Note: the PDK is modified. The flow below ran on IHP SG13G2 with a modified .lib file, in which the cells' delays, pin capacitances and power were randomly rescaled. The results are therefore not those of the original IHP SG13G2. The other PDK files (.lef, .gds, wire RC) are unchanged.

**config.mk**
```make
export PLATFORM = ihp-sg13g2
export DESIGN_NAME = uart_row_loader
export DESIGN_NICKNAME = d
export VERILOG_FILES = /design/src/rtl/uart_row_loader_pkg.sv /design/src/rtl/uart_row_loader.sv
export SDC_FILE = /design/constraint.sdc
export NUM_CORES = 1
export LEC_CHECK = 0
export BUFFER_PORTS_ARGS = -buffer_cell sg13g2_buf_2
export CORE_UTILIZATION = 39
export CTS_CLUSTER_SIZE = 5
export DETAILED_ROUTE_END_ITERATION = 10
export GPL_TIMING_DRIVEN = 0
export LIB_FILES = /design/modified/sg13g2_stdcell_typ_1p20V_25C.lib
export PLACE_DENSITY = 0.63
export SYNTH_ARGS = -nofsm -noshare
export SYNTH_HDL_FRONTEND = slang
export SYNTH_SLANG_ARGS = --single-unit
```
**constraint.sdc**
```tcl
create_clock -name clk -period 6.8 [get_ports clk]
set_input_delay 0.34 -clock clk [delete_from_list [all_inputs] [get_ports clk]]
set_output_delay 0.34 -clock clk [all_outputs]
set_load 0.03 [all_outputs]
```
**src/rtl/uart_row_loader_pkg.sv**
```systemverilog
// ============================================================================
// Module   : uart_row_loader_pkg
// Brief    : Shared ASCII constants, error codes and parser states for the
//            UART row loader and its transmit-side counterpart.
// Revision : 1.0 - initial release
// ============================================================================
`default_nettype none

package uart_row_loader_pkg;

    localparam logic [7:0] c_CHAR_0  = 8'h30;
    localparam logic [7:0] c_CHAR_1  = 8'h31;
    localparam logic [7:0] c_CHAR_LF = 8'h0A;
    localparam logic [7:0] c_CHAR_CR = 8'h0D;

    typedef enum logic [1:0] {
        ERR_NONE    = 2'd0,
        ERR_ILLEGAL = 2'd1,
        ERR_SHORT   = 2'd2,
        ERR_LONG    = 2'd3
    } err_code_t;

    typedef enum logic [1:0] {
        ST_ROW     = 2'd0,
        ST_EOL     = 2'd1,
        ST_DISCARD = 2'd2
    } state_t;

    function automatic logic is_bit_char(input logic [7:0] b);
        return (b == c_CHAR_0) || (b == c_CHAR_1);
    endfunction

endpackage

`default_nettype wire

```
**src/rtl/uart_row_loader.sv**
```systemverilog
// ============================================================================
// Module   : uart_row_loader
// Brief    : Parses ASCII '0'/'1' rows from uartRx and writes each completed
//            row to the worker row-write port; sticky error reporting.
// Revision : 1.0 - initial release
// ============================================================================
`default_nettype none

module uart_row_loader
    import uart_row_loader_pkg::*;
#(
    parameter int N = 14,
    parameter int M = 140
) (
    input  logic                     clk,
    input  logic                     reset,
    input  logic [7:0]               rx_data,
    input  logic                     rx_valid,
    input  logic                     clear_err,
    output logic                     row_wr_en,
    output logic [$clog2(N+1)-1:0]   row_wr_addr,
    output logic [M:0]               row_wr_data,
    output logic                     load_done,
    output logic                     busy,
    output logic                     err,
    output logic [1:0]               err_code
);

    localparam int ADDR_W = $clog2(N + 1);
    localparam int CNT_W  = $clog2(M + 2);

    localparam logic [ADDR_W-1:0] c_LAST_ROW  = ADDR_W'(N - 1);
    localparam logic [CNT_W-1:0]  c_LAST_CHAR = CNT_W'(M);

    state_t              r_state;
    logic [CNT_W-1:0]    r_count;
    logic [ADDR_W-1:0]   r_rowIdx;
    logic [M:0]          r_shift;
    logic                r_err;
    err_code_t           r_errCode;
    logic                r_wrEn;
    logic                r_loadDone;
    logic [ADDR_W-1:0]   r_wrAddr;
    logic [M:0]          r_wrData;

    logic                w_take;
    logic                w_isBit;
    logic                w_isLf;
    logic                w_errRaise;
    err_code_t           w_errCode;

    // Carriage returns are invisible to the parser so CRLF and LF text both load.
    always_comb begin
        w_take     = rx_valid && (rx_data != c_CHAR_CR);
        w_isBit    = is_bit_char(rx_data);
        w_isLf     = (rx_data == c_CHAR_LF);
        w_errRaise = 1'b0;
        w_errCode  = ERR_NONE;
        if (w_take) begin
            case (r_state)
                ST_ROW: begin
                    if (w_isLf && (r_count != '0)) begin
                        w_errRaise = 1'b1;
                        w_errCode  = ERR_SHORT;
                    end else if (!w_isBit && !w_isLf) begin
                        w_errRaise = 1'b1;
                        w_errCode  = ERR_ILLEGAL;
                    end
                end
                ST_EOL: begin
                    if (w_isBit) begin
                        w_errRaise = 1'b1;
                        w_errCode  = ERR_LONG;
                    end else if (!w_isLf) begin
                        w_errRaise = 1'b1;
                        w_errCode  = ERR_ILLEGAL;
                    end
                end
                default: ;
            endcase
        end
    end

    always_ff @(posedge clk or posedge reset) begin
        if (reset) begin
            r_state    <= ST_ROW;
            r_count    <= '0;
            r_rowIdx   <= '0;
            r_shift    <= '0;
            r_err      <= 1'b0;
            r_errCode  <= ERR_NONE;
            r_wrEn     <= 1'b0;
            r_loadDone <= 1'b0;
            r_wrAddr   <= '0;
            r_wrData   <= '0;
        end else begin
            r_wrEn     <= 1'b0;
            r_loadDone <= 1'b0;

            // A fresh error in the same cycle as clear_err takes precedence.
            if (clear_err) begin
                r_err     <= 1'b0;
                r_errCode <= ERR_NONE;
            end
            if (w_errRaise) begin
                r_err <= 1'b1;
                if (!r_err || clear_err) begin
                    r_errCode <= w_errCode;
                end
            end

            if (w_take) begin
                case (r_state)
                    ST_ROW: begin
                        if (w_isBit) begin
                            r_shift <= {r_shift[M-1:0], rx_data[0]};
                            r_count <= r_count + 1'b1;
                            if (r_count == c_LAST_CHAR) begin
                                r_state <= ST_EOL;
                            end
                        end else if (w_isLf) begin
                            // Short row: the line already ended, so restart the frame here.
                            if (r_count != '0) begin
                                r_count  <= '0;
                                r_rowIdx <= '0;
                                r_shift  <= '0;
                            end
                        end else begin
                            r_state <= ST_DISCARD;
                        end
                    end
                    ST_EOL: begin
                        if (w_isLf) begin
                            r_wrEn   <= 1'b1;
                            r_wrAddr <= r_rowIdx;
                            r_wrData <= r_shift;
                            r_count  <= '0;
                            r_state  <= ST_ROW;
                            if (r_rowIdx == c_LAST_ROW) begin
                                r_loadDone <= 1'b1;
                                r_rowIdx   <= '0;
                            end else begin
                                r_rowIdx <= r_rowIdx + 1'b1;
                            end
                        end else begin
                            r_state <= ST_DISCARD;
                        end
                    end
                    ST_DISCARD: begin
                        if (w_isLf) begin
                            r_state  <= ST_ROW;
                            r_count  <= '0;
                            r_rowIdx <= '0;
                            r_shift  <= '0;
                        end
                    end
                    default: r_state <= ST_ROW;
                endcase
            end
        end
    end

    assign row_wr_en   = r_wrEn;
    assign row_wr_addr = r_wrAddr;
    assign row_wr_data = r_wrData;
    assign load_done   = r_loadDone;
    assign err         = r_err;
    assign err_code    = r_errCode;
    assign busy        = (r_rowIdx != '0) || (r_count != '0) || (r_state != ST_ROW);

endmodule

`default_nettype wire

```
**ihp-sg13g2_excerpts/config.mk**
```make
# Some lines of ihp-sg13g2/config.mk
# The design's config.mk overrides what is set with ?=.
export DONT_USE_CELLS += \
sg13g2_lgcp_1 \
sg13g2_sighold \
sg13g2_slgcp_1 \
sg13g2_dfrbp_2
export CORE_MARGIN ?= 17.5
export PLACE_DENSITY ?= 0.65
export MIN_ROUTING_LAYER    ?= Metal2
export MAX_ROUTING_LAYER    ?= Metal5
```
**ihp-sg13g2_excerpts/tech.lef**
```lef
# Some lines of ihp-sg13g2/lef/sg13g2_tech.lef
LAYER Metal2
  TYPE ROUTING ;
  DIRECTION VERTICAL ;
  PITCH 0.48 ;
  WIDTH 0.20 ;
END Metal2
LAYER Metal3
  TYPE ROUTING ;
  DIRECTION HORIZONTAL ;
  PITCH 0.42 ;
  WIDTH 0.20 ;
END Metal3
LAYER Metal4
  TYPE ROUTING ;
  DIRECTION VERTICAL ;
  PITCH 0.48 ;
  WIDTH 0.20 ;
END Metal4
LAYER Metal5
  TYPE ROUTING ;
  DIRECTION HORIZONTAL ;
  PITCH 0.42 ;
  WIDTH 0.20 ;
END Metal5
# Some lines of ihp-sg13g2/lef/sg13g2_stdcell.lef
SITE CoreSite
  CLASS CORE ;
  SIZE 0.48 BY 3.78 ;
END CoreSite
```
**ihp-sg13g2_excerpts/setRC.tcl**
```tcl
# Some lines of ihp-sg13g2/setRC.tcl
# Resistance in kohm and capacitance in pF, per um of wire. Final timing uses extracted values instead.
set_layer_rc -layer Metal2 -resistance 2.53519E-03 -capacitance 1.69121E-04
set_layer_rc -layer Metal3 -resistance 1.54329E-03 -capacitance 1.82832E-04
set_layer_rc -layer Metal4 -resistance 6.31424E-04 -capacitance 1.66454E-04
set_layer_rc -layer Metal5 -resistance 6.84051E-04 -capacitance 8.57431E-05
set_wire_rc -signal -resistance 2.07259E-03 -capacitance 1.73072E-04
set_wire_rc -clock -resistance 2.48603E-03 -capacitance 1.44812E-04
```
**ihp-sg13g2_excerpts/modified/cells.lib**
```liberty
/* modified .lib (not the original values) */
/* Excerpt of the modified library that the flow read. It holds, for a selection of cell families,
   the type with the most instances after synthesis of run 1. Some cells of the worst setup path
   after layout of run 1 are included. Some of that path's arcs have their delay table, with only
   the index points near the path's slews and loads. Where several tables fit an arc's edges, the
   slowest sets its delay; tables that set no delay on this path are left out. The other tables are
   samples, cut to their first index points. Other cells, attributes and tables are omitted. */
/* /design/modified/sg13g2_stdcell_typ_1p20V_25C.lib (modified) */
library (sg13g2_stdcell_typ_1p20V_25C) {
  delay_model : table_lookup;
  capacitive_load_unit (1,pf);
  leakage_power_unit : "1pW";
  time_unit : "1ns";
  voltage_unit : "1V";
  nom_voltage : 1.2;
  power_lut_template (POWER_7x7ds1) {
    variable_1 : input_transition_time;
    variable_2 : total_output_net_capacitance;
  }
  lu_table_template (TIMING_DELAY_7x7ds1) {
    variable_1 : input_net_transition;
    variable_2 : total_output_net_capacitance;
  }
  power_lut_template (passive_POWER_7x1ds1) {
    variable_1 : input_transition_time;
  }
  cell (sg13g2_a21o_1) {
    area : 12.7008;
    cell_leakage_power : 98.1435;
    pin (X) {
      direction : "output";
      function : "((A1*A2)+B1)";
      max_capacitance : 0.3;
    }
    pin (A1) {
      direction : "input";
      capacitance : 0.00225559;
    }
    pin (A2) {
      direction : "input";
      capacitance : 0.00233009;
    }
    pin (B1) {
      direction : "input";
      capacitance : 0.00218425;
    }
  }
  cell (sg13g2_a22oi_1) {
    area : 10.8486;
    pin (Y) {
      direction : "output";
      function : "!((A1*A2)+(B1*B2))";
      max_capacitance : 0.3;
      timing () {
        related_pin : "B1";
        timing_sense : negative_unate;
        timing_type : combinational;
        when : "(A1 * !A2)";
        cell_fall (TIMING_DELAY_7x7ds1) {
          index_1 ("0.0966, 0.174, 0.3294");
          index_2 ("0.001, 0.0234");
          values ( \
            "0.0657246, 0.171473", \
            "0.0815571, 0.20337", \
            "0.102973, 0.255636" \
          );
        }
      }
    }
    pin (A1) {
      direction : "input";
      capacitance : 0.002576;
    }
    pin (A2) {
      direction : "input";
      capacitance : 0.00256942;
    }
    pin (B1) {
      direction : "input";
      capacitance : 0.00252143;
    }
    pin (B2) {
      direction : "input";
      capacitance : 0.00250277;
    }
  }
  cell (sg13g2_and2_1) {
    area : 9.072;
    cell_leakage_power : 110.088;
    pin (X) {
      direction : "output";
      function : "(A*B)";
      max_capacitance : 0.3;
      timing () {
        related_pin : "A";
        timing_sense : positive_unate;
        timing_type : combinational;
        cell_rise (TIMING_DELAY_7x7ds1) {
          index_1 ("0.0186, 0.0966");
          index_2 ("0.001, 0.0234, 0.039");
          values ( \
            "0.0411044, 0.0837508, 0.110847", \
            "0.0610621, 0.104312, 0.131361" \
          );
        }
      }
      internal_power () {
        related_pin : "B";
        rise_power (POWER_7x7ds1) {
          index_1 ("0.0186, 0.0966, 0.174");
          index_2 ("0.001, 0.0234");
          values ( \
            "0.0109659, 0.0115307", \
            "0.0106199, 0.0111255", \
            "0.0105569, 0.0109783" \
          );
        }
      }
    }
    pin (A) {
      direction : "input";
      capacitance : 0.00239001;
    }
    pin (B) {
      direction : "input";
      capacitance : 0.00238395;
    }
  }
  cell (sg13g2_buf_1) {
    area : 7.2576;
    cell_leakage_power : 68.3965;
    pin (X) {
      direction : "output";
      function : "A";
      max_capacitance : 0.3;
      timing () {
        related_pin : "A";
        timing_sense : positive_unate;
        timing_type : combinational;
        cell_fall (TIMING_DELAY_7x7ds1) {
          index_1 ("0.0186, 0.0966");
          index_2 ("0.001, 0.0234, 0.039");
          values ( \
            "0.0569142, 0.116522, 0.154196", \
            "0.0923198, 0.153507, 0.191252" \
          );
        }
      }
    }
    pin (A) {
      direction : "input";
      capacitance : 0.00181071;
    }
  }
  cell (sg13g2_dfrbpq_1) {
    area : 48.9888;
    cell_leakage_power : 428.833;
    pin (Q) {
      direction : "output";
      function : "IQ";
      max_capacitance : 0.3;
      timing () {
        related_pin : "CLK";
        timing_sense : non_unate;
        timing_type : rising_edge;
        cell_rise (TIMING_DELAY_7x7ds1) {
          index_1 ("0.0186, 0.0966, 0.174");
          index_2 ("0.001, 0.0234");
          values ( \
            "0.129739, 0.183891", \
            "0.160923, 0.215553", \
            "0.182228, 0.236757" \
          );
        }
      }
    }
    pin (CLK) {
      direction : "input";
      capacitance : 0.00293586;
      internal_power () {
        rise_power (passive_POWER_7x1ds1) {
          index_1 ("0.0186, 0.0966, 0.174");
          values ( \
            "0.0157969, 0.0152445, 0.0152823" \
          );
        }
      }
    }
    pin (D) {
      direction : "input";
      capacitance : 0.0015048;
    }
    pin (RESET_B) {
      direction : "input";
      capacitance : 0.00539186;
    }
    ff (IQ,IQN) {
      clear : "RESET_B'";
      clocked_on : "CLK";
      next_state : "D";
    }
  }
  cell (sg13g2_inv_1) {
    area : 5.4432;
    cell_leakage_power : 58.593;
    pin (Y) {
      direction : "output";
      function : "!(A)";
      max_capacitance : 0.3;
      timing () {
        related_pin : "A";
        timing_sense : negative_unate;
        timing_type : combinational;
        cell_rise (TIMING_DELAY_7x7ds1) {
          index_1 ("0.0186, 0.0966");
          index_2 ("0.001, 0.0234");
          values ( \
            "0.013984, 0.0577299", \
            "0.0270867, 0.0866177" \
          );
        }
      }
    }
    pin (A) {
      direction : "input";
      capacitance : 0.00286745;
    }
  }
  cell (sg13g2_mux2_1) {
    area : 18.144;
    cell_leakage_power : 224.168;
    pin (X) {
      direction : "output";
      function : "(!S*A0)+(S*A1)";
      max_capacitance : 0.3;
      timing () {
        related_pin : "S";
        timing_sense : negative_unate;
        timing_type : combinational;
        when : "(A0 * !A1)";
        cell_fall (TIMING_DELAY_7x7ds1) {
          index_1 ("0.0966, 0.174, 0.3294");
          index_2 ("0.001, 0.0234, 0.039");
          values ( \
            "0.154793, 0.214197, 0.246821", \
            "0.173939, 0.233238, 0.265996", \
            "0.201404, 0.260787, 0.293455" \
          );
        }
      }
      internal_power () {
        related_pin : "S";
        rise_power (POWER_7x7ds1) {
          index_1 ("0.0186, 0.0966");
          index_2 ("0.001, 0.0234, 0.039");
          values ( \
            "0.017972, 0.0187256, 0.01878", \
            "0.0177912, 0.0185065, 0.0186222" \
          );
        }
      }
    }
    pin (A0) {
      direction : "input";
      capacitance : 0.00305861;
    }
    pin (A1) {
      direction : "input";
      capacitance : 0.00317307;
    }
    pin (S) {
      direction : "input";
      capacitance : 0.00555534;
    }
  }
  cell (sg13g2_nand3_1) {
    area : 9.072;
    cell_leakage_power : 78.4663;
    pin (Y) {
      direction : "output";
      function : "!(A*B*C)";
      max_capacitance : 0.3;
      timing () {
        related_pin : "A";
        timing_sense : negative_unate;
        timing_type : combinational;
        cell_rise (TIMING_DELAY_7x7ds1) {
          index_1 ("0.0186, 0.0966, 0.174");
          index_2 ("0.001, 0.0234");
          values ( \
            "0.0171645, 0.0598894", \
            "0.0330271, 0.0886866", \
            "0.0408985, 0.11157" \
          );
        }
      }
    }
    pin (A) {
      direction : "input";
      capacitance : 0.00273578;
    }
    pin (B) {
      direction : "input";
      capacitance : 0.00285902;
    }
    pin (C) {
      direction : "input";
      capacitance : 0.00283021;
    }
  }
  cell (sg13g2_nor3_1) {
    area : 9.072;
    cell_leakage_power : 97.9366;
    pin (Y) {
      direction : "output";
      function : "!(A+B+C)";
      max_capacitance : 0.3;
      timing () {
        related_pin : "A";
        timing_sense : negative_unate;
        timing_type : combinational;
        cell_rise (TIMING_DELAY_7x7ds1) {
          index_1 ("0.0186, 0.0966");
          index_2 ("0.001, 0.0234");
          values ( \
            "0.0721606, 0.259066", \
            "0.0961996, 0.284805" \
          );
        }
      }
    }
    pin (A) {
      direction : "input";
      capacitance : 0.00243889;
    }
    pin (B) {
      direction : "input";
      capacitance : 0.00244803;
    }
    pin (C) {
      direction : "input";
      capacitance : 0.002348;
    }
  }
  cell (sg13g2_o21ai_1) {
    area : 9.072;
    cell_leakage_power : 89.9144;
    pin (Y) {
      direction : "output";
      function : "!((A1+A2)*B1)";
      max_capacitance : 0.3;
      timing () {
        related_pin : "A1";
        timing_sense : negative_unate;
        timing_type : combinational;
        cell_rise (TIMING_DELAY_7x7ds1) {
          index_1 ("0.0186, 0.0966, 0.174");
          index_2 ("0.001, 0.0234, 0.039");
          values ( \
            "0.0695152, 0.232572, 0.344223", \
            "0.0991622, 0.266273, 0.378219", \
            "0.118439, 0.295116, 0.407471" \
          );
        }
      }
    }
    pin (A1) {
      direction : "input";
      capacitance : 0.00289953;
    }
    pin (A2) {
      direction : "input";
      capacitance : 0.00287292;
    }
    pin (B1) {
      direction : "input";
      capacitance : 0.00276028;
    }
  }
  cell (sg13g2_or2_1) {
    area : 9.072;
    cell_leakage_power : 60.8944;
    pin (X) {
      direction : "output";
      function : "(A+B)";
      max_capacitance : 0.3;
    }
    pin (A) {
      direction : "input";
      capacitance : 0.00202437;
    }
    pin (B) {
      direction : "input";
      capacitance : 0.00188364;
    }
  }
  cell (sg13g2_or3_1) {
    area : 12.7008;
    pin (X) {
      direction : "output";
      function : "(A+B+C)";
      max_capacitance : 0.3;
      timing () {
        related_pin : "A";
        timing_sense : positive_unate;
        timing_type : combinational;
        cell_fall (TIMING_DELAY_7x7ds1) {
          index_1 ("0.0186, 0.0966, 0.174");
          index_2 ("0.001, 0.0234");
          values ( \
            "0.0837679, 0.130983", \
            "0.100783, 0.148095", \
            "0.112661, 0.160719" \
          );
        }
      }
    }
    pin (A) {
      direction : "input";
      capacitance : 0.00212727;
    }
    pin (B) {
      direction : "input";
      capacitance : 0.00207266;
    }
    pin (C) {
      direction : "input";
      capacitance : 0.00197053;
    }
  }
}
```
Results with the modified .lib:
Yosys cells after proc, flatten, opt, wreduce, memory -nomap -nowiden:

Cells that the tools add are included.

* word-level logic and storage cells: 101
* register bits after elaboration: 305
* input port bits: 12
* output and inout bits: 151

* reductions and logical operators: 24
* multiplexer cells: 47
* equality and inequality tests: 18
* $add $sub $neg: 2

Operator list (number)
* $mux 141: 4
* $pmux 141 s2: 1
* $mux 8: 4
* $mux 4: 6
* $mux 2: 11
* $eq 8x6->1 const B: 2
* $mux 1: 16
* $pmux 8 s2: 1
* $ne 3x3->1 const B: 4
* $pmux 4 s3: 1
* $ne 2x2->1 const B: 5
* $reduce_and 5->1: 2
* $add 8x1->8 const B: 1
* $eq 8x4->1 const B: 1
* $eq 8x8->1 const B: 1
* $ne 8x4->1 const B: 1
* $reduce_bool 2->1: 4
* $reduce_bool 8->1: 1
* $reduce_and 7->1: 1
* $pmux 2 s3: 1
* $add 4x1->4 const B: 1
* $eq 4x4->1 const B: 1
* $logic_or 1x1->1: 4
* $pmux 2 s2: 1
* other kinds (12): 16

Logic depth before layout (Yosys ltp):

Gate-level depths: netlist of run 1.

* word-level depth: 10
* mapped depth: 11

Worst setup path after synthesis of run 1:

Ideal clock, no wire load.

* path kind: input to register
* from: input port rx_data[3]
* to: register r_shift[0]
* library setup time: 0.100 ns
* path slack: 5.458 ns
* arrival: 1.242 ns
* buffers on the path: 5
* cell stages on the path: 10
* path through: buf_2 > or2_1 > buf_2 > nor3_1 > a22oi_1 > nor3_2 > buf_8 > buf_16 > buf_16 > mux2_1

* longest elaborated chain between the ends: 4
* elaborated cells on any way between the ends: 12
* those cells by class: eq/ne: 7; mux: 2; reduce/logical: 3

Ends and longest elaborated chain
* start: declaration: RTL line uart_row_loader.sv:17 `input logic [7:0] rx_data,`
* $eq 8x6->1: RTL line uart_row_loader_pkg.sv:30 `return (b == c_CHAR_0) || (b == c_CHAR_1);`
* $logic_or 1x1->1: RTL line uart_row_loader_pkg.sv:30
* $ne 3x3->1 (no source line) or $mux 141 (tied branches)
* $reduce_and 5->1 (no source line) or $pmux 141 s2 (tied branches)
* end signal: assignment: RTL line uart_row_loader.sv:116 `r_shift <= {r_shift[M-1:0], rx_data[0]};`
* end: declaration: RTL line uart_row_loader.sv:38 `logic [M:0] r_shift;`

Parallel ways exist; a longest one is shown, timed or not.
A chain may end at the register's enable or synchronous reset.

Worst setup path after layout of run 1:

* from: input port rx_data[2]
* to: register r_shift[47]

Same word-level chain as after synthesis.

The excerpt's cells in the synthesized netlist of run 1:

Instances and area
* dfrbpq_1: number 305, area 14941.6 sq um
* mux2_1: number 287, area 5207.3 sq um
* and2_1: number 148, area 1342.7 sq um
* buf_1: number 27, area 196.0 sq um
* o21ai_1: number 21, area 190.5 sq um
* nand3_1: number 13, area 117.9 sq um
* inv_1: number 12, area 65.3 sq um
* nor3_1: number 10, area 90.7 sq um
* a21o_1: number 7, area 88.9 sq um
* or2_1: number 7, area 63.5 sq um
* a22oi_1: number 5, area 54.2 sq um
* or3_1: number 2, area 25.4 sq um
* types not in the excerpt (18): number 107, area 1712.8 sq um
* total: number 951, area 24096.9 sq um

Cell delays on the worst setup path of the routed design of run 1:

Extracted parasitics: loads include the wires, and delays are computed at the effective capacitance, not at the whole load.

* path kind: input to register
* arrival at the input port: 0.3400 ns

Arc by arc
* buf_2: arc A->X, edges fall->fall, wire delay to the input 0.0001 ns, input slew 0.0001 ns, fanout 2, load 0.0102 pF, cell delay 0.0698 ns
* buf_1: arc A->X, edges fall->fall, wire delay to the input 0.0001 ns, input slew 0.0296 ns, fanout 8, load 0.0328 pF, cell delay 0.1442 ns
* or3_1: arc A->X, edges fall->fall, wire delay to the input 0.0002 ns, input slew 0.1156 ns, fanout 2, load 0.0102 pF, cell delay 0.1231 ns
* nor3_1: arc A->Y, edges fall->rise, wire delay to the input 0.0001 ns, input slew 0.0343 ns, fanout 2, load 0.0131 pF, cell delay 0.1781 ns
* a22oi_1: arc B1->Y, edges rise->fall, wire delay to the input 0.0001 ns, input slew 0.1845 ns, fanout 1, load 0.0054 pF, cell delay 0.1074 ns
* nor3_2: arc C->Y, edges fall->rise, wire delay to the input 0.0000 ns, input slew 0.0766 ns, fanout 1, load 0.0194 pF, cell delay 0.1396 ns
* buf_8: arc A->X, edges rise->rise, wire delay to the input 0.0005 ns, input slew 0.1466 ns, fanout 7, load 0.0717 pF, cell delay 0.1481 ns
* buf_16: arc A->X, edges rise->rise, wire delay to the input 0.0026 ns, input slew 0.0559 ns, fanout 2, load 0.0276 pF, cell delay 0.0856 ns
* buf_1: arc A->X, edges rise->rise, wire delay to the input 0.0005 ns, input slew 0.0242 ns, fanout 8, load 0.1541 pF, cell delay 0.5155 ns
* buf_16: arc A->X, edges rise->rise, wire delay to the input 0.0085 ns, input slew 0.6768 ns, fanout 3, load 0.0167 pF, cell delay 0.2268 ns
* buf_1: arc A->X, edges rise->rise, wire delay to the input 0.0001 ns, input slew 0.0504 ns, fanout 8, load 0.0641 pF, cell delay 0.2614 ns
* mux2_1: arc S->X, edges rise->fall, wire delay to the input 0.0010 ns, input slew 0.2858 ns, fanout 1, load 0.0033 pF, cell delay 0.1998 ns

* arrival: 2.5531 ns
* required time: 7.0816 ns
* path slack: 4.5285 ns

Results with the modified .lib:
==> flow_metrics.tcl, run 1 <==
set metrics [dict create \
    period_needed_ps 2270 \
    cts_tree "done" \
    busiest_layer "Metal2" \
    die_w_um 284 \
    coreArea_sq_um 61000 \
    cellPowerDensity_nw_per_um2 204 \
    cts-root-buf "buf_8" \
    setup_viol 0 \
    metal4_length_um 296 \
    arrival_ps 2550 \
    ys_seq_area_frac 0.620 \
    pin_count 163 \
    crit_path_end_kind "register" \
    die_h_um 284 \
    synth_seq_cells 305 \
    syn_area_per_cell_sq_um 25.3 \
    clockBufferDepth 3 \
    overflow 0 \
    hold_viol 0 \
    grt_pass1_vias 8745 \
    post_cts_resized 0 \
    fmax_ghz 0.440 \
    drv_slew 0 \
    skew_ps 7.47 \
    io_buffers 159 \
    power_leakage_uw 1.52 \
    slew_headroom 0.730 \
    final_area_sq_um 29900 \
    num-fill-cells 3224 \
    yosysTopAreaCell "dfrbpq_1" \
    wl_metal2_mm 21.6 \
    finalPower_uw 6090 \
    groute.layer.metal3.usage 0.109 \
    postPlaceCellArea_sq_um 26300 \
    grt_pass1_wl_mm 62.6 \
    antenna_cells 0 \
    drv_fanout 1 \
    critPathKind "in2reg" \
    grt_max_degree 17 \
    numPlacedInstances 1209 \
    netlist_top_cells_area "dfrbpq_1 (62%), mux2_1 (22%), and2_1 (5.6%), buf_8 (1.8%), buf_16 (1.7%)" \
    htree_num_levels 4 \
    startpoint_type "input port" \
    clk_pin_slew_worst_paths_ps 20 \
    routed_via_density 6.02 \
    crit_required_ps 7080 \
    ir_worst_vdd_mv 2.29 \
    rows 65 \
    drt_first_pass_iters 4 \
    wl_metal3_mm 18.3 \
    clkLatencyLatePin_ps 380 \
    routabilityCongestion 0.487 \
    outcome "complete, but fails checks" \
    drive_gt1_frac 0.225 \
    path_max_fanout 8 \
    postRouteAntennaNets 0 \
    syn_nets 963 \
    antenna_found_initial 0 \
    syn_area_sq_um 24100 \
    grt_use_metal2 0.159 \
    ys_dominant_reg_cell "dfrbpq_1" \
    num_tap_cells 0 \
    drtIter0Drc 324 \
    fin_crit_sh 0.334 \
    cts.sinks 305 \
    drc 0 \
    grt.total_usage 0.0660 \
    start_util 0.395 \
    detail_route.wirelength_mm 40.2 \
    dieArea_sq_um 80400 \
    hold_path_class "in2reg" \
    cts_inserted_buffers 78 \
    violations "max-fanout violations" \
    num_vias 7761 \
    postCtsHoldBufs 0 \
    wl_per_cell_um 31.2 \
    use_metal4 0 \
    final_cell_mix "dfrbpq_1 (305), mux2_1 (287), buf_2 (169), and2_1 (148), buf_1 (126)" \
    synth_cell_types 30 \
    dp_hpwl_mm 29.7 \
    nNetsFinal 1301 \
    fin_tns_setup_ps 0 \
    final_common_cell "dfrbpq_1" \
    yosysWarnings 1 \
    worst_pin_slew_ps 677 \
    syn_to_final_growth_pct 24.1 \
    yosysTopAreaCellShare 0.620 \
    fin_cells 1290 \
    rsz0062_at_grt "no" \
    maxCapViolations 0 \
    cts_setup_buffers 0 \
    syn_inst 951 \
]
-- power breakdown --
group          switching [uW]  internal, uW
Sequential              0.738          3470
Combinational            35.1          15.8
Clock                     612          1950
-- critical path: stages --
cell	delay, ps
buf_2	70
buf_1	140
or3_1	120
nor3_1	180
a22oi_1	110
nor3_2	140
buf_8	150
buf_16	90
buf_1	520
buf_16	230
buf_1	260
mux2_1	200
-- routing by layer --
metal	part of all wire	up-vias
Metal1	-	4236
Metal3	0.45	50
Metal5	0	-
Metal2	0.54	3475
Metal4	0.0074	0
-- logic make-up after synthesis --
kind of cell,synth area share
flops,0.620
mux,0.216
simple gates,0.0905
buf+inv,0.0546
compound gates,0.0187
-- cell usage after synthesis, types with 8 or more instances --
| library cell | n |
|---|---|
| dfrbpq_1 | 305 |
| mux2_1 | 287 |
| and2_1 | 148 |
| buf_1 | 27 |
| o21ai_1 | 21 |
| buf_8 | 18 |
| nand3_1 | 13 |
| inv_1 | 12 |
| buf_2 | 10 |
| nor3_1 | 10 |
| buf_16 | 9 |
| buf_4 | 9 |
| nand2_1 | 9 |
| nor2_1 | 8 |
-- path summary, 6_finish.rpt --
path,start,to,slack [ps],depth (start not counted)
setup / recovery,rx_data[2],r_shift[47]$_DFFE_PP0P_,4530,12
hold / removal,clear_err,err$_DFFE_PP0P_,150,3
setup reg to reg,r_state[1]$_DFFE_PP0P_,r_shift[47]$_DFFE_PP0P_,4600,11
hold reg to reg,err$_DFFE_PP0P_,err$_DFFE_PP0P_,260,2
max in group asynchronous,reset,r_shift[67]$_DFFE_PP0P_,5490,7
min in group asynchronous,reset,r_shift[138]$_DFFE_PP0P_,580,4
-- stage by stage --
step	hold WS (ps)	setup slack, ps	util
finish	149	4530	0.491
floorplan	245	2670	-
CTS	121	4520	0.491
global placement	253	1200	0.419
global route	113	4400	0.491
detailed placement	256	4100	0.431
-- final cells by class --
| type | count | area, sq um | area share |
|---|---|---|---|
| multi-input combinational | 561 | 7840 | 0.262 |
| sequential | 305 | 14900 | 0.500 |
| clock buffer | 81 | 3650 | 0.122 |
| buffer | 73 | 1250 | 0.0418 |
| inverter | 12 | 65.3 | 0.00218 |
| timing repair buffer | 258 | 2160 | 0.0722 |
-- registers in the layout (all words and copies together) (netlist names) --
| signal | cells |
|---|---|
| load_done | 1 |
| r_state | 2 |
| row_wr_addr | 4 |
| row_wr_en | 1 |
| r_shift | 141 |
| err | 1 |
| r_count | 8 |
| r_rowIdx | 4 |
| row_wr_data | 141 |
| err_code | 2 |
No activity file was read; power rests on OpenSTA's default activity.
==> run 2: changes to the inputs <==
Settings changed: ABC_AREA from default to 1, PLACE_DENSITY 0.63 to 0.62.
Clock period 6.8 ns to 2.2 ns, I/O delays scaled along.
Results with the modified .lib:
==> run 2 against run 1 <==
  * The run still ends with max-fanout violations unresolved
  * Critical path depth is 4 higher
  * Sequential power grew to 3.1 times the previous value
  * Register-to-register slack worse by 4300 ps
  * Cell area is 6.6% higher
  * Critical endpoint is now row_wr_data[6]$_DFFE_PP0P_
==> flow_metrics.tcl, run 2 <==
set metrics [dict create \
    crit_required_ps 2490 \
    num_vias 10800 \
    yosysTopAreaCellShare 0.583 \
    syn_to_final_growth_pct 24.5 \
    rsz0062_at_grt "no" \
    worst_pin_slew_ps 484 \
    postRouteAntennaNets 0 \
    routed_via_density 5.52 \
    wl_per_cell_um 26.1 \
    crit_path_end_kind "register" \
    synthMostInstantiatedCell "nand2_1" \
    power.switching_uw 2520 \
    syn_nets 1591 \
    syn_inst 1579 \
    maxCapViolations 0 \
    dieArea_sq_um 84900 \
    path_max_fanout 8 \
    slew_headroom 0.807 \
    startpoint_type "input port" \
    rows 67 \
    grt.total_usage 0.0795 \
    comb_power_share 0.057 \
    netlist_top_cells_area "dfrbpq_1 (58%), nand2_1 (16%), o21ai_1 (5.2%), nor2_1 (4.2%), nand2_2 (4.0%)" \
    cts_setup_buffers 0 \
    syn_area_sq_um 25600 \
    hold_path_class "in2reg" \
    dp_hpwl_mm 38.2 \
    ys_seq_area_frac 0.583 \
    fin_cells 1964 \
    ir_worst_vdd_mv 10.8 \
    coreArea_sq_um 64800 \
    cts_tree "done" \
    routabilityCongestion 0.487 \
    grt_pass1_vias 11600 \
    drt_first_pass_iters 4 \
    drtIter0Drc 451 \
    fin_ws_ps 230 \
    drv_fanout 1 \
    yosysWarnings 1 \
    overflow 0 \
    synth_seq_cells 305 \
    fmax_ghz 0.508 \
    cts-root-buf "buf_8" \
    arrival_ps 2250 \
    swShare 0.126 \
    p_clk_frac 0.400 \
    grt_max_degree 17 \
    htree_num_levels 4 \
    finalPower_uw 19900 \
    die_w_um 291 \
    synthTopCellsByCount "nand2_1 (555), dfrbpq_1 (305), inv_1 (182)" \
    skew_ps 7.41 \
    detail_route.wirelength_mm 51.2 \
    p_int_uw 17400 \
    outcome "complete, but fails checks" \
    clk_pin_slew_worst_paths_ps 20 \
    ys_dominant_reg_cell "dfrbpq_1" \
    drv_slew 0 \
    yosysTopAreaCell "dfrbpq_1" \
    antenna_cells 0 \
    pin_count 163 \
    numPlacedInstances 1871 \
    hold_viol 0 \
    final_cell_mix "nand2_1 (555), dfrbpq_1 (305), buf_2 (188), inv_1 (181), nor2_1 (148)" \
    clkLatencyLatePin_ps 390 \
    violations "max-fanout violations" \
    antenna_found_initial 0 \
    nNetsFinal 1975 \
    seq_power_share 0.542 \
    power_leakage_uw 1.56 \
    cts_inserted_buffers 78 \
    syn_area_per_cell_sq_um 16.2 \
    clockBufferDepth 3 \
    cts.sinks 305 \
    num_tap_cells 0 \
    critPathKind "in2reg" \
    fin_crit_sh 0.895 \
    cellPowerDensity_nw_per_um2 624 \
    start_util 0.395 \
    synth_cell_types 25 \
    period_needed_ps 1970 \
    die_h_um 291 \
    final_common_cell "nand2_1" \
    drive_gt1_frac 0.214 \
    drc 0 \
    place_ws_ps -140 \
    io_buffers 162 \
    setup_viol 0 \
    grt_pass1_wl_mm 79.1 \
]
[run 2: critical path: stages]
cell and delay (ps):
dlygate4sd3_1 390, buf_2 90, nor2_1 60, nand2_1 60, inv_1 50, nand2_1 30
nand2_1 20, inv_1 60, nand2b_2 40, buf_8 90, buf_1 320, buf_16 190
buf_2 250, buf_8 160, buf_1 230, o21ai_1 100
[run 2: what timing repair did]
item,in CTS,in global routing
setup endpoints to repair,11,56
hold buffers,12,0
resized for setup,1,1
hold endpoints to repair,10,0
[run 2: metrics by stage]
step / utilization / setup TNS [ps] / cell area [sq um] / hold slack (ps)
after floorplan: - / 0 / 25600 / 207
after global placement: 0.418 / -218510 / 27100 / 214
after detailed placement: 0.433 / -4370 / 28000 / 215
after CTS: 0.492 / 0 / 31900 / 9.06
after global routing: 0.492 / 0 / 31900 / 17.7
final: 0.492 / 0 / 31900 / 36.6
[run 2: power groups by stage]
stage                     combinational [uW]  clock, uW  sequential [uW]
after floorplan                          800          0            10900
after global placement                  1010          0            10900
after detailed placement                1150          0            10900
after CTS                               1180       8030            10800
after global routing                    1240       8270            10800
final                                   1140       7970            10800
[run 2: final timing paths]
path,startpoint,endpoint,slack (ps),depth (start not counted)
worst min register to register,r_shift[42]$_DFFE_PP0P_,r_shift[42]$_DFFE_PP0P_,220,2
worst max-delay path,rx_data[5],row_wr_data[6]$_DFFE_PP0P_,230,16
worst min-delay path,rx_data[7],r_rowIdx[0]$_DFFE_PP0P_,40,6
min in group asynchronous,reset,row_wr_data[20]$_DFFE_PP0P_,390,4
max in group asynchronous,reset,r_shift[123]$_DFFE_PP0P_,880,7
worst max register to register,r_state[1]$_DFFE_PP0P_,row_wr_data[6]$_DFFE_PP0P_,320,13
[run 2: area by class of cell]
type | instances | area [sq um]
Inverter | 185 | 1030
Multi-Input combinational cell | 1003 | 8070
Sequential cell | 305 | 14900
Buffer | 86 | 1590
Clock buffer | 81 | 3650
Timing Repair Buffer | 304 | 2610
Fill cell | 3729 | 32900
[run 2: kinds of logic (layout without fill, tap and decap cells)]
kind of cell / count (synthesis) / count (layout) / share of synthesized area
simple gates: 851 / 851 / 0.260
flops: 305 / 305 / 0.583
buf+inv: 271 / 656 / 0.102
compound gates: 149 / 149 / 0.0529
xor+xnor: 3 / 3 / 0.00170
[run 2: layer usage]
layer   global-route usage  wire, um
Metal2               0.195     28000
Metal3               0.129     22800
Metal4                   0       433
Metal5                   0        20
==> run 3: changes to the inputs <==
Settings changed: ABC_AREA 1 to default, PLACE_DENSITY 0.62 to 0.63.
Results with the modified .lib:
==> run 3 against run 2 <==
  * Non-clock buffer count decreased by 55
  * Worst setup slack improved by 47 ps
  * The flow still finishes with violations (max-fanout violations)
  * First-iteration DRC count fell by 19%
  * Routed wire length down 21%
==> flow_metrics.tcl, run 3 (same netlist as run 1, synthesis figures left out) <==
set metrics [dict create \
    r2r_setup_slack_ps 280 \
    multi_input_area_sq_um 7840 \
    postPlaceCellArea_sq_um 26300 \
    min_path_cells 5 \
    die_w_um 284 \
    die_h_um 284 \
    violations "max-fanout violations" \
    drv_slew 0 \
    ir_worst_vdd_mv 6.59 \
    cts-root-buf "buf_8" \
    dp_hpwl_mm 29.9 \
    drtIter0Drc 366 \
    final_common_cell "dfrbpq_1" \
    critPathKind "reg2reg" \
    path_max_fanout 8 \
    rows 65 \
    grt.total_usage 0.0669 \
    r2r_end "row_wr_data[79]$_DFFE_PP0P_" \
    ff2ff_path_depth 10 \
    setup_viol 0 \
    crit_required_ps 2490 \
    num_tap_cells 0 \
    num-fill-cells 3238 \
    cts.sinks 305 \
    crit_path_end_kind "register" \
    grt_pass1_vias 8734 \
    fin_tns_setup_ps 0 \
    htree_num_levels 4 \
    routed_via_density 6.12 \
    grt_max_degree 17 \
    routabilityCongestion 0.487 \
    worst_hold_slack_ps 32.8 \
    ff_latch_area_sq_um 14900 \
    postRouteAntennaNets 0 \
    clkLatencyLatePin_ps 390 \
    rsz0062_at_grt "no" \
    antenna_cells 0 \
    wl_metal2_mm 21.9 \
    grt_pass1_wl_mm 63.2 \
    startpoint_type "register" \
    skew_ps 7.41 \
    num_vias 7914 \
    fmax_ghz 0.520 \
    wl_per_cell_um 31.4 \
    min_from "rx_data[4]" \
    drv_fanout 1 \
    io_buffers 159 \
    top_layer_used "Metal4" \
    drt_first_pass_iters 4 \
    fin_crit_sh 0.874 \
    cts_tree "done" \
    hold_viol 0 \
    power_leakage_uw 1.51 \
    finalPower_uw 18800 \
    maxCapViolations 0 \
    slew_headroom 0.857 \
    arrival_ps 2210 \
    clockBufferDepth 3 \
    final_util 0.492 \
    final_cell_mix "dfrbpq_1 (305), mux2_1 (287), buf_2 (170), and2_1 (148), buf_1 (126)" \
    r2r-start "r_state[0]$_DFFE_PP0P_" \
    hold_path_class "in2reg" \
    metal4_length_um 368 \
    worst_pin_slew_ps 358 \
    cts_inserted_buffers 78 \
    cellPowerDensity_nw_per_um2 628 \
    drc 0 \
    clk_pin_slew_worst_paths_ps 20 \
    start_util 0.395 \
    antenna_found_initial 0 \
    pin_count 163 \
    outcome "complete, but fails checks" \
    coreArea_sq_um 61000 \
    nNetsFinal 1305 \
    drive_gt1_frac 0.226 \
    wl_metal3_mm 18.4 \
    overflow 0 \
    final_area_sq_um 30000 \
    holdPathEnd "r_state[0]$_DFFE_PP0P_" \
    period_needed_ps 1920 \
    syn_to_final_growth_pct 24.4 \
    dieArea_sq_um 80400 \
    detail_route.wirelength_mm 40.7 \
]
## run 3: critical path: stages (launching register included)
cell and delay, ps:
dfrbpq_1 140, buf_2 80, buf_1 170, nor2b_1 230
nand3_1 120, buf_2 160, buf_8 110, buf_1 250
buf_8 170, buf_1 220, mux2_1 170
## run 3: metrics by stage
stage | cells | setup slack, ps
CTS | 1294 | 3.37
floorplan | 951 | 89.9
global placement | 1110 | -727
global route | 1294 | 121
finish | 1294 | 278
detailed placement | 1210 | -199
## run 3: how the worst max path moves through the flow
stage | from | to | slack, ps | depth (start not counted)
2_1_floorplan | reset | err$_DFFE_PP0P_ | 90 | 1
3_3_place_gp | reset | row_wr_data[112]$_DFFE_PP0P_ | -730 | 2
3_5_place_dp | rx_data[2] | r_shift[15]$_DFFE_PP0P_ | -200 | 12
4_1_cts | r_state[1]$_DFFE_PP0P_ | r_shift[15]$_DFFE_PP0P_ | 3 | 11
5_1_grt | r_state[0]$_DFFE_PP0P_ | row_wr_data[66]$_DFFE_PP0P_ | 120 | 10
6_report | r_state[0]$_DFFE_PP0P_ | row_wr_data[79]$_DFFE_PP0P_ | 280 | 10
## run 3: final cells by class
type,instances,area share
Multi-Input combinational cell,561,0.262
Sequential cell,305,0.499
Buffer,73,0.0417
Clock buffer,81,0.122
Timing Repair Buffer,262,0.0740
Inverter,12,0.00224
## run 3: routing by layer
metal   vias to the layer above  global-route usage
Metal5                        -                   0
Metal4                        0            0.000481
Metal3                       51               0.110
Metal2                     3622               0.163
Metal1                     4241                   -
## run 3: power by group
part	internal [uW]	switching [uW]
clock network	6030	1880
registers	10700	2.31
logic	52.1	110
total	16800	1990
## run 3: repair_timing
| item | in CTS | in global routing |
|---|---|---|
| hold buffers | 3 | 0 |
| endpoints found under the hold margin | 4 | 0 |
| setup buffers | 0 | 0 |
| resized for setup | 0 | 1 |
| setup endpoints to repair | 0 | 64 |
